==> config.mk <==
export PLATFORM = ihp-sg13g2
export DESIGN_NAME = ram_port_arbiter
export DESIGN_NICKNAME = d
export VERILOG_FILES = /design/src/rtl/ram_port_arbiter_pkg.sv /design/src/rtl/rr_arbiter2.sv /design/src/rtl/ram_port_arbiter.sv
export SDC_FILE = /design/constraint.sdc
export NUM_CORES = 1
export LEC_CHECK = 0
export BUFFER_PORTS_ARGS = -buffer_cell sg13g2_buf_2
export CORE_ASPECT_RATIO = 0.9
export CORE_UTILIZATION = 35
export DETAILED_ROUTE_END_ITERATION = 8
export HOLD_SLACK_MARGIN = 0.03
export PLACE_DENSITY_LB_ADDON = 0.15
export SYNTH_ARGS = -nofsm -noshare
export SYNTH_HDL_FRONTEND = slang
export SYNTH_SLANG_ARGS = --single-unit
==> constraint.sdc <==
create_clock -name clk -period 1.35 [get_ports clk]
set_input_delay 0.27 -clock clk [delete_from_list [all_inputs] [get_ports clk]]
set_output_delay 0.27 -clock clk [all_outputs]
set_load 0.005 [all_outputs]
==> src/rtl/ram_port_arbiter_pkg.sv <==
// Shared constants for the two-client RAM port arbiter: RAM command opcodes and FSM states.
// Pure definitions: no latency, no backpressure.
package ram_port_arbiter_pkg;

    localparam logic [1:0] CMD_WADDR = 2'b00;
    localparam logic [1:0] CMD_WDATA = 2'b01;
    localparam logic [1:0] CMD_RADDR = 2'b10;
    localparam logic [1:0] CMD_RDATA = 2'b11;

    typedef enum logic [2:0] {
        ST_IDLE = 3'd0,
        ST_ADDR = 3'd1,
        ST_DATA = 3'd2,
        ST_WAIT = 3'd3,
        ST_DONE = 3'd4
    } state_e;

endpackage

==> src/rtl/rr_arbiter2.sv <==
// Two-request round-robin pick; the pointer names the client that wins a tie.
// Grant is combinational from req_i; the pointer only moves when advance_i pulses.
module rr_arbiter2 (
    input  logic       clk,
    input  logic       rst_n,
    input  logic [1:0] req_i,
    input  logic       advance_i,
    input  logic       adv_idx_i,
    output logic       gnt_vld_o,
    output logic       gnt_idx_o
);

    logic ptr_q;
    logic ptr_d;

    always_comb begin
        gnt_vld_o = |req_i;
        gnt_idx_o = (&req_i) ? ptr_q : req_i[1];
        ptr_d     = ptr_q;
        // After serving a client, the other one gets priority on the next tie.
        if (advance_i) begin
            ptr_d = ~adv_idx_i;
        end
    end

    always_ff @(posedge clk) begin
        if (!rst_n) begin
            ptr_q <= 1'b0;
        end else begin
            ptr_q <= ptr_d;
        end
    end

endmodule

==> src/rtl/ram_port_arbiter.sv <==
// Shares a command-driven single-port RAM between two clients, serialising each transaction into address/data words.
// Write done 3 cycles after grant, read 4+ (bounded by TIMEOUT); one IDLE cycle between transactions, no input backpressure.
module ram_port_arbiter
    import ram_port_arbiter_pkg::*;
#(
    parameter int ADDR_SIZE = 8,
    parameter int TIMEOUT   = 4
) (
    input  logic                   clk,
    input  logic                   rst_n,
    input  logic [1:0]             req_i,
    input  logic [1:0]             we_i,
    input  logic [2*ADDR_SIZE-1:0] addr_i,
    input  logic [15:0]            wdata_i,
    output logic [1:0]             done_o,
    output logic [7:0]             rdata_o,
    output logic                   err_o,
    output logic                   busy_o,
    output logic [ADDR_SIZE+1:0]   ram_din_o,
    output logic                   ram_rx_valid_o,
    input  logic                   ram_tx_valid_i,
    input  logic [7:0]             ram_dout_i
);

    localparam int CNT_W = $clog2(TIMEOUT + 1);

    state_e                 state_q, state_d;
    logic                   client_q, client_d;
    logic                   we_q, we_d;
    logic [ADDR_SIZE-1:0]   addr_q, addr_d;
    logic [7:0]             wdata_q, wdata_d;
    logic [CNT_W-1:0]       cnt_q, cnt_d;
    logic [7:0]             rdata_q, rdata_d;
    logic                   err_q, err_d;

    logic                   gnt_vld;
    logic                   gnt_idx;
    logic                   advance;

    rr_arbiter2 u_arb (
        .clk       (clk),
        .rst_n     (rst_n),
        .req_i     (req_i),
        .advance_i (advance),
        .adv_idx_i (client_q),
        .gnt_vld_o (gnt_vld),
        .gnt_idx_o (gnt_idx)
    );

    always_comb begin
        state_d        = state_q;
        client_d       = client_q;
        we_d           = we_q;
        addr_d         = addr_q;
        wdata_d        = wdata_q;
        cnt_d          = cnt_q;
        rdata_d        = rdata_q;
        err_d          = err_q;
        advance        = 1'b0;
        ram_rx_valid_o = 1'b0;
        ram_din_o      = '0;

        case (state_q)
            ST_IDLE: begin
                if (gnt_vld) begin
                    client_d = gnt_idx;
                    we_d     = we_i[gnt_idx];
                    addr_d   = gnt_idx ? addr_i[2*ADDR_SIZE-1:ADDR_SIZE] : addr_i[ADDR_SIZE-1:0];
                    wdata_d  = gnt_idx ? wdata_i[15:8] : wdata_i[7:0];
                    rdata_d  = 8'h00;
                    err_d    = 1'b0;
                    state_d  = ST_ADDR;
                end
            end
            ST_ADDR: begin
                ram_rx_valid_o = 1'b1;
                ram_din_o      = {(we_q ? CMD_WADDR : CMD_RADDR), addr_q};
                state_d        = ST_DATA;
            end
            ST_DATA: begin
                ram_rx_valid_o = 1'b1;
                ram_din_o      = we_q ? {CMD_WDATA, ADDR_SIZE'(wdata_q)}
                                      : {CMD_RDATA, {ADDR_SIZE{1'b0}}};
                cnt_d          = '0;
                state_d        = we_q ? ST_DONE : ST_WAIT;
            end
            ST_WAIT: begin
                // X/Z on tx_valid falls through to the not-valid branch.
                if (ram_tx_valid_i) begin
                    rdata_d = ram_dout_i;
                    err_d   = 1'b0;
                    state_d = ST_DONE;
                end else if (cnt_q == CNT_W'(TIMEOUT - 1)) begin
                    rdata_d = 8'h00;
                    err_d   = 1'b1;
                    state_d = ST_DONE;
                end else begin
                    cnt_d = cnt_q + CNT_W'(1);
                end
            end
            ST_DONE: begin
                advance = 1'b1;
                state_d = ST_IDLE;
            end
            default: begin
                state_d = ST_IDLE;
            end
        endcase
    end

    always_ff @(posedge clk) begin
        if (!rst_n) begin
            state_q  <= ST_IDLE;
            client_q <= 1'b0;
            we_q     <= 1'b0;
            addr_q   <= '0;
            wdata_q  <= 8'h00;
            cnt_q    <= '0;
            rdata_q  <= 8'h00;
            err_q    <= 1'b0;
        end else begin
            state_q  <= state_d;
            client_q <= client_d;
            we_q     <= we_d;
            addr_q   <= addr_d;
            wdata_q  <= wdata_d;
            cnt_q    <= cnt_d;
            rdata_q  <= rdata_d;
            err_q    <= err_d;
        end
    end

    assign done_o  = (state_q == ST_DONE) ? (client_q ? 2'b10 : 2'b01) : 2'b00;
    assign rdata_o = rdata_q;
    assign err_o   = err_q;
    assign busy_o  = (state_q != ST_IDLE);

endmodule

==> ihp-sg13g2_excerpts/config.mk <==
# Excerpt of ihp-sg13g2/config.mk
# The design's config.mk overrides what is set with ?=.
export DONT_USE_CELLS += \
sg13g2_lgcp_1 \
sg13g2_sighold \
sg13g2_slgcp_1 \
sg13g2_dfrbp_2
export IO_PLACER_V ?= Metal2
export IO_PLACER_H ?= Metal3
export CORE_MARGIN ?= 17.5
export PLACE_DENSITY ?= 0.65
export MIN_ROUTING_LAYER    ?= Metal2
export MAX_ROUTING_LAYER    ?= Metal5
==> ihp-sg13g2_excerpts/tech.lef <==
# Excerpt of ihp-sg13g2/lef/sg13g2_tech.lef
LAYER Metal1
  TYPE ROUTING ;
  DIRECTION HORIZONTAL ;
  PITCH 0.42 ;
  WIDTH 0.16 ;
END Metal1
LAYER Metal2
  TYPE ROUTING ;
  DIRECTION VERTICAL ;
  PITCH 0.48 ;
  WIDTH 0.20 ;
END Metal2
LAYER Metal3
  TYPE ROUTING ;
  DIRECTION HORIZONTAL ;
  PITCH 0.42 ;
  WIDTH 0.20 ;
END Metal3
LAYER Metal4
  TYPE ROUTING ;
  DIRECTION VERTICAL ;
  PITCH 0.48 ;
  WIDTH 0.20 ;
END Metal4
LAYER Metal5
  TYPE ROUTING ;
  DIRECTION HORIZONTAL ;
  PITCH 0.42 ;
  WIDTH 0.20 ;
END Metal5
# Excerpt of ihp-sg13g2/lef/sg13g2_stdcell.lef
SITE CoreSite
  CLASS CORE ;
  SIZE 0.48 BY 3.78 ;
END CoreSite
==> ihp-sg13g2_excerpts/setRC.tcl <==
# Excerpt of ihp-sg13g2/setRC.tcl
# kohm/um and pF/um, for estimates until the routed wires are extracted.
set_layer_rc -layer Metal2 -resistance 2.53519E-03 -capacitance 1.69121E-04
set_layer_rc -layer Metal3 -resistance 1.54329E-03 -capacitance 1.82832E-04
set_layer_rc -layer Metal4 -resistance 6.31424E-04 -capacitance 1.66454E-04
set_layer_rc -layer Metal5 -resistance 6.84051E-04 -capacitance 8.57431E-05
set_wire_rc -signal -resistance 2.07259E-03 -capacitance 1.73072E-04
set_wire_rc -clock -resistance 2.48603E-03 -capacitance 1.44812E-04
==> ihp-sg13g2_excerpts/cells.lib <==
/* An excerpt, not the whole library; the values are those that the flow read. Cells: for some kinds
   of gate, the type with the most instances after synthesis. Some cells of the worst setup path
   after synthesis are included. Delay tables are given for some arcs of that path. Where several
   tables fit an arc's edges, the slowest sets its delay; tables that set no delay on this path are
   left out. Other cells, attributes and tables are omitted. */
/* ihp-sg13g2/lib/sg13g2_stdcell_typ_1p20V_25C.lib */
library (sg13g2_stdcell_typ_1p20V_25C) {
  delay_model : table_lookup;
  capacitive_load_unit (1,pf);
  leakage_power_unit : "1pW";
  time_unit : "1ns";
  voltage_unit : "1V";
  nom_temperature : 25;
  nom_voltage : 1.2;
  operating_conditions (sg13g2_stdcell_typ_1p20V_25C) {
    process : 1;
    temperature : 25;
    voltage : 1.2;
  }
  lu_table_template (TIMING_DELAY_7x7ds1) {
    variable_1 : input_net_transition;
    variable_2 : total_output_net_capacitance;
  }
  cell (sg13g2_a21oi_1) {
    area : 9.072;
    pin (Y) {
      direction : "output";
      function : "!((A1*A2)+B1)";
      timing () {
        related_pin : "A2";
        timing_sense : negative_unate;
        timing_type : combinational;
        cell_rise (TIMING_DELAY_7x7ds1) {
          index_1 ("0.0186, 0.0966, 0.174, 0.3294, 0.6408, 1.263, 2.5074");
          index_2 ("0.001, 0.0234, 0.039, 0.0648, 0.108, 0.18, 0.3");
          values ( \
            "0.0549455, 0.186451, 0.276798, 0.42621, 0.675843, 1.09195, 1.7847", \
            "0.0831245, 0.219637, 0.310125, 0.459486, 0.709508, 1.12567, 1.81979", \
            "0.100136, 0.247476, 0.338835, 0.488364, 0.738427, 1.15533, 1.84734", \
            "0.12236, 0.296557, 0.393826, 0.546295, 0.796906, 1.21322, 1.90683", \
            "0.149599, 0.375366, 0.487611, 0.654506, 0.914106, 1.33362, 2.02739", \
            "0.180584, 0.486707, 0.627909, 0.826543, 1.11728, 1.56075, 2.26428", \
            "0.221985, 0.635455, 0.826465, 1.08257, 1.43728, 1.94731, 2.70578" \
          );
        }
      }
    }
    pin (A1) {
      direction : "input";
      capacitance : 0.00301392;
    }
    pin (A2) {
      direction : "input";
      capacitance : 0.00304949;
    }
    pin (B1) {
      direction : "input";
      capacitance : 0.00287829;
    }
  }
  cell (sg13g2_dfrbpq_1) {
    area : 48.9888;
    cell_leakage_power : 510.516;
    pin (Q) {
      direction : "output";
      function : "IQ";
    }
    pin (CLK) {
      direction : "input";
      capacitance : 0.00276968;
    }
    pin (D) {
      direction : "input";
      capacitance : 0.00141962;
    }
    pin (RESET_B) {
      direction : "input";
      capacitance : 0.00508666;
    }
    ff (IQ,IQN) {
      clear : "RESET_B'";
      clocked_on : "CLK";
      next_state : "D";
    }
  }
  cell (sg13g2_inv_1) {
    area : 5.4432;
    cell_leakage_power : 63.0032;
    pin (Y) {
      direction : "output";
      function : "!(A)";
    }
    pin (A) {
      direction : "input";
      capacitance : 0.00286745;
    }
  }
  cell (sg13g2_mux2_1) {
    area : 18.144;
    pin (X) {
      direction : "output";
      function : "(!S*A0)+(S*A1)";
      timing () {
        related_pin : "S";
        timing_sense : negative_unate;
        timing_type : combinational;
        when : "(A0 * !A1)";
        cell_fall (TIMING_DELAY_7x7ds1) {
          index_1 ("0.0186, 0.0966, 0.174, 0.3294, 0.6408, 1.263, 2.5074");
          index_2 ("0.001, 0.0234, 0.039, 0.0648, 0.108, 0.18, 0.3");
          values ( \
            "0.138607, 0.204684, 0.240811, 0.299048, 0.395457, 0.555442, 0.821987", \
            "0.171992, 0.237997, 0.274246, 0.332492, 0.428918, 0.58914, 0.855724", \
            "0.193266, 0.259153, 0.295551, 0.353757, 0.450214, 0.610351, 0.876965", \
            "0.223782, 0.289763, 0.326061, 0.384371, 0.480781, 0.640974, 0.90745", \
            "0.268417, 0.334422, 0.370815, 0.429111, 0.525507, 0.685743, 0.952196", \
            "0.330238, 0.396961, 0.433315, 0.491585, 0.588106, 0.748273, 1.01484", \
            "0.412935, 0.481315, 0.517845, 0.576458, 0.672935, 0.833431, 1.0999" \
          );
        }
      }
    }
    pin (A0) {
      direction : "input";
      capacitance : 0.00278055;
    }
    pin (A1) {
      direction : "input";
      capacitance : 0.00288461;
    }
    pin (S) {
      direction : "input";
      capacitance : 0.00505031;
    }
  }
  cell (sg13g2_o21ai_1) {
    area : 9.072;
    cell_leakage_power : 126.64;
    pin (Y) {
      direction : "output";
      function : "!((A1+A2)*B1)";
      timing () {
        related_pin : "A2";
        timing_sense : negative_unate;
        timing_type : combinational;
        cell_rise (TIMING_DELAY_7x7ds1) {
          index_1 ("0.0186, 0.0966, 0.174, 0.3294, 0.6408, 1.263, 2.5074");
          index_2 ("0.001, 0.0234, 0.039, 0.0648, 0.108, 0.18, 0.3");
          values ( \
            "0.0584838, 0.216364, 0.323736, 0.501108, 0.797254, 1.29094, 2.11355", \
            "0.0878974, 0.251992, 0.359716, 0.537206, 0.834034, 1.32767, 2.1505", \
            "0.108542, 0.286795, 0.394957, 0.572486, 0.869307, 1.3633, 2.186", \
            "0.138326, 0.351492, 0.466028, 0.646014, 0.942668, 1.43697, 2.25916", \
            "0.182284, 0.454787, 0.590403, 0.787454, 1.09313, 1.58775, 2.4096", \
            "0.246029, 0.602823, 0.773941, 1.01491, 1.36082, 1.8818, 2.7062", \
            "0.341258, 0.812032, 1.03885, 1.34698, 1.78162, 2.39048, 3.28783" \
          );
        }
      }
    }
    pin (A1) {
      direction : "input";
      capacitance : 0.00337155;
    }
    pin (A2) {
      direction : "input";
      capacitance : 0.0033406;
    }
    pin (B1) {
      direction : "input";
      capacitance : 0.00320963;
    }
  }
}
Word-level counts from Yosys, hierarchy flattened
Cells that the tools add are included.

Reduce and logical (&&, ||, !) cells: 11. Multiplexer cells: 28. Bitwise operators: 1. Add/subtract/negate cells: 1. Equality and inequality tests: 9. $lt $le $gt $ge: 1.

Operators by type and width (number): two-way mux 8 bit (5); case mux 10 bit (2 select lines) (1); two-way mux 3 bit (6); case mux 8 bit (2 select lines) (1); case mux 3 bit (4 select lines) (1); two-way mux 10 bit (1); equality test 3 x 2 -> 1 bit, second input constant (3); two-way mux 1 bit (8); two-way mux 2 bit (3); != test 2 bit, second input constant (3); case mux 3 bit (2 select lines) (1); AND reduction 2 bit (3); AND reduction 3 bit (2); nonzero test 2 bit (2); OR reduction 2 bit (2); adder 3 x 1 -> 3 bit, second input constant (1); equality test 3 x 1 -> 1 bit, second input constant (1); equality test 3 bit, second input constant (1); logical NOT 3 bit (1); != test 3 bit, second input constant (1); nonzero test 3 bit (1); < comparator 1 x 2 -> 1 bit, second input constant (1); case mux 1 bit (2 select lines) (1); NOT 1 bit (1).

Word-level logic and storage cells: 60. Bits in registers: 34.

Longest topological paths before layout
Depth in word-level cells: 4. Mapped depth: 6. Depth with buffers taken out: 4.

By module
Synthesis repeated with hierarchy kept, for this count alone.

Cell total of the unflattened synthesis: 206. Area, all modules: 3398.1 um^2.

Modules (own cells, without submodules): ram_port_arbiter (instances 1, cells each 198, area each 3285.6 um^2); rr_arbiter2 (instances 1, cells each 8, area each 112.5 um^2).

Worst setup path after synthesis
Ideal clock, no wire load.

Path kind: input port to flip-flop. From: in req_i[0]. To: reg addr_q[0]. Setup time: 124 ps. Arrival time: 822 ps. Stages on the path: 6. Required time: 1226 ps. Setup slack: 404 ps. Path through: inv_1 > o21ai_1 > buf_4 > buf_8 > mux2_1 > a21oi_1.

Cells in the longest elaborated chain, start to end: 3.

Ends and longest elaborated chain: start, declared (RTL line ram_port_arbiter.sv:11) `input logic [1:0] req_i,`; AND reduction 2 bit (RTL line rr_arbiter2.sv:18) `gnt_idx_o = (&req_i) ? ptr_q : req_i[1];`; two-way mux 1 bit (RTL line rr_arbiter2.sv:18); two-way mux 8 bit (RTL line ram_port_arbiter.sv:68) `addr_d = gnt_idx ? addr_i[2*ADDR_SIZE-1:ADDR_SIZE] : addr_i[ADDR_SIZE-1:0];`; end signal, assigned (RTL line ram_port_arbiter.sv:125) `addr_q <= addr_d;`; end, declared (RTL line ram_port_arbiter.sv:30) `logic [ADDR_SIZE-1:0] addr_q, addr_d;`.

Parallel ways exist; a longest one is shown, timed or not. A chain may end at the register's enable or synchronous reset.

Worst setup path in the final report
From: reg state_q[0]. To: out ram_din_o[6].

Cells in the longest elaborated chain, start to end: 2.

Ends and longest elaborated chain: start, declared (RTL line ram_port_arbiter.sv:27) `state_e state_q, state_d;`; start signal, assigned (RTL line ram_port_arbiter.sv:122) `state_q <= state_d;`; equality test 3 x 2 -> 1 bit or equality test 3 x 1 -> 1 bit (tied branches) (RTL line ram_port_arbiter.sv:63) `case (state_q)`; case mux 10 bit (2 select lines) * (RTL line ram_port_arbiter.sv:63); end, declared (RTL line ram_port_arbiter.sv:19) `output logic [ADDR_SIZE+1:0] ram_din_o,`.

Mark *: on every way between the ends. The rest lies on a longest branch, timed or not.

Cells and area after synthesis, for the excerpt's cell types
Cells by type: inv_1 (number 40, area 217.7 um^2); dfrbpq_1 (number 34, area 1665.6 um^2); o21ai_1 (number 28, area 254.0 um^2); a21oi_1 (number 25, area 226.8 um^2); mux2_1 (number 18, area 326.6 um^2); types not in the excerpt (26) (number 93, area 977.5 um^2); total (number 238, area 3668.3 um^2).

Worst setup path after synthesis, arc by arc
Ideal clock, no wire load.

Path kind: input port to flip-flop. Arrival at the input port: 0.2700 ns.

Arcs: inv_1 (arc A -> Y, edge in and out rise -> fall, slew at the input 0.0000 ns, load capacitance 0.0032 pF, cell delay 0.0196 ns); o21ai_1 (arc A2 -> Y, edge in and out fall -> rise, slew at the input 0.0131 ns, load capacitance 0.0039 pF, cell delay 0.0765 ns); buf_4 (arc A -> X, edge in and out rise -> rise, slew at the input 0.0755 ns, load capacitance 0.0495 pF, cell delay 0.1413 ns); buf_8 (arc A -> X, edge in and out rise -> rise, slew at the input 0.0665 ns, load capacitance 0.0488 pF, cell delay 0.0980 ns); mux2_1 (arc S -> X, edge in and out rise -> fall, slew at the input 0.0394 ns, load capacitance 0.0030 pF, cell delay 0.1534 ns); a21oi_1 (arc A2 -> Y, edge in and out fall -> rise, slew at the input 0.0351 ns, load capacitance 0.0014 pF, cell delay 0.0633 ns).

Arrival time: 0.8221 ns. Required time: 1.2263 ns. Setup slack: 0.4042 ns.

==> summary.md <==
| Metric | Value |
|---|---|
| Starting Density | `36.11%` |
| Nets | `406` |
| Worst EP required | `1.08 ns` |
| Fmax | `slightly above 800 MHz` |
| Pleak | `358.6 nW` |
| RSZ-0062 raised after global routing | `no` |
| Power per cell area | `546.7 mW/mm2` |
| Top-area cell type share of the netlist area | `45.41%` |
| Ports | `70` |
| All-layer global routing usage | `between 5 and 6%` |
| CP endpoint kind | `output port` |
| CTS Buffer Depth | `2` |
| Combinational Power Share | `19.4%` |
| Slew margin rel. | `87.53%` |
| ANT cells | `0` |
| Synth Instances | `238` |
| Syn Area/Cell | `15.41 um2` |
| Delay-heaviest family, CP | `simple AND/OR/NAND/NOR gates` |
| Fraction of layout cells with a size suffix above 1 | `approximately 29%` |
| Compound-gate portion of the synthesized area | `16.76%` |
| First-pass GRT wire length | `approximately 12000 um` |
| Final setup viols | `0` |
| WL per Instance | `slightly above 20 um` |
| WL final | `between 7000 and 8000 um` |
| Cell taking the most area after synthesis | `dfrbpq_1` |
| Peak supply drop | `0.009985 V` |
| Post-route insts no fill | `between 300 and 400` |
| Commonest non-fill, non-tap cell in the layout | `buf_2` |
| Die Footprint | `about 0.019 mm2` |
| Placed Cells | `345` |
| Synth cell types | `31` |
| Max Transition Viols Final | `0` |
| DP Area | `0.004469 mm2` |
| TritonCTS clock tree | `done` |
| Vias in the first global route | `~1.9k` |
| Most frequent cells in the layout | `buf_2, inv_1, tiehi` |
| Buffers on Ports | `between 60 and 70` |
| Max-fanout violation count | `0` |
| TritonCTS buffer count | `9` |
| Overall power | `2.571 mW` |
| Core Footprint | `between 0.01 and 0.015 mm2` |
| Sw frac | `21.67%` |
| Synth area leaders | `dfrbpq_1, mux2_1, o21ai_1` |
| CP max FO | `6` |
| Grt ovf | `0` |
| # hold bufs at CTS | `0` |
| Period utilization | `between 90% and 100%` |
| Slowest stage delay, CP | `0.21 ns` |
| Die X | `142.9 um` |
| FP Rows | `25` |
| Hold slack final | `0.2005 ns` |
| DRC Markers | `0` |
| Htree depth | `3` |
| Fin util | `46.29%` |
| Post-synthesis mux area share | `around 8.9%` |
| Synth Flop Type | `dfrbpq_1` |
| PnR worst setup slack | `0.1278 ns` |
| Cell Chain, Critical Path | `nor2b_2 -> buf_1 -> a22oi_1 -> nor2_1 -> buf_2` |
| Hold WC Path Type | `in -> reg` |
| Critical path type | `reg -> out` |
| Post-route cell area | `0.004703 mm2` |
| Drt pass-1 iters | `4` |
| Worst-Skew Late Latency | `0.22 ns` |
| Synth-to-Final Area Change | `28.19%` |
| Post-synthesis simple-gate area fraction | `16.17%` |
| Tap cell count | `0` |
| Detailed placer's ending HPWL | `5913 um` |
| Sequential element share of the synthesized area | `45.41%` |
| Die Height | `approximately 130 um` |
| Synth warn | `1` |
| Sequential Power Share | `60.9%` |
| Yosys reg bits | `34` |
| Outcome | `finished, final reports clean` |
| Pre-CTS setup slack | `0.1968 ns` |
| Final min period | `1.222 ns` |
| Internal power | `2.014 mW` |
| Setup_tns | `0 ns` |
| Routed Antenna Nets | `0` |
| Worst Tran Pin Value | `0.3126 ns` |
| Clock Root Buffer | `buf_4` |
| TritonCTS Sinks | `34` |
| Critical-path top delay cell | `dfrbpq_2` |
| P_sw | `0.5573 mW` |
| CP Data Arrival Time | `0.95 ns` |
| Clock Power Share | `19.6%` |
| Largest family of logic cells by synthesized area | `compound AO/OA/AOI/OAI gates` |
| Iter 0 DRT Violations | `52` |
| Mapped Area | `0.003669 mm2` |
| CP Launch Type | `flip-flop` |
| Initial antenna violation count | `0` |
| Clock Pin Slew Worst Setup and Hold Paths | `0.04 ns` |
| Number of max-cap violations | `0` |
| Vias/cell | `around 5` |
| Final GP Congestion | `0.5118` |
| Clock skew | `0.004503 ns` |
| Pin count of the biggest net entering global routing | `9` |
| Vias | `about 1.8k` |
| Critical path buffer and inverter count | `2` |
| Fin. Hold Viols | `0` |
| Xor-xnor portion of the synthesized cell area | `less than 1%` |
-- cell usage after synthesis (3+ instances only) --
cell      number
nor2_1        17
o21ai_1       28
mux2_1        18
nand2_2        5
nand2_1       14
a22oi_1       11
inv_1         40
and2_1         3
a21oi_1       25
dfrbpq_1      34
nand2b_1       5
nor3_1         5
buf_8          5
buf_4          6
-- layer usage --
layer	global-route usage (%)	wire, um
Metal2	13.41	4169
Metal3	9.590	3251
Metal4	0	48
Metal5	0	0
-- tightest hold or removal path: cells and delay by family --
family,cells,cell delay [ns]
and+or+nand+nor,1,0.03
AOI/OAI and AO/OA,1,0.03
buffers and inverters,1,0.06
-- logic make-up (layout without fill, tap and decap cells) --
| family | Yosys count | count (layout) |
|---|---|---|
| compound gates | 65 | 65 |
| simple gates | 65 | 65 |
| buf+inv | 54 | 146 |
| flops | 34 | 34 |
| mux | 18 | 18 |
| other cells | 1 | 34 |
| xor+xnor | 1 | 1 |
-- sequential cells by signal (all words and copies together), names as in the netlist --
| name | cells |
|---|---|
| cnt_q | 3 |
| we_q | 1 |
| rdata_o | 8 |
| err_o | 1 |
| addr_q | 8 |
| u_arb.ptr_q | 1 |
| state_q | 3 |
| wdata_q | 8 |
| client_q | 1 |
-- worst paths after layout --
check                                        startpoint                       to  slack, ns  cells past startpoint
worst max-delay path            state_q[0]$_SDFFE_PN0P_             ram_din_o[6]       0.13                      5
worst min-delay path                      ram_dout_i[7]  rdata_o[7]$_SDFFE_PN0P_       0.20                      3
worst max register to register  state_q[1]$_SDFFE_PN0P_  rdata_o[6]$_SDFFE_PN0P_       0.21                      5
worst min register to register       err_o$_SDFFE_PN0P_       err_o$_SDFFE_PN0P_       0.29                      2
-- area by class of cell --
class / count / area (um2)
clock inverters: 6 / 32.66
tie cells: 34 / 246.8
inverters: 40 / 217.7
repair buffers: 91 / 843.7
fillers: 648 / 5458
flip-flops and latches: 34 / 1671
clock buffers: 9 / 130.6
multi-input cells: 149 / 1560
-- power groups by stage --
stage               clock (mW)  combinational (mW)  sequential (mW)
global placement             0               0.481             1.58
finish                   0.505               0.499             1.57
global route             0.572               0.564             1.58
detailed placement           0               0.481             1.58
floorplan                    0               0.359             1.56
CTS                      0.529               0.499             1.56
-- repair_timing --
item	4_1_cts	5_1_grt
endpoints found under the setup margin	3	10
gates cloned	0	0
setup buffers	2	1
gates resized for setup	1	5
pin swaps	0	1
hold endpoints to repair	0	0
No activity file was read; power rests on OpenSTA's default activity.
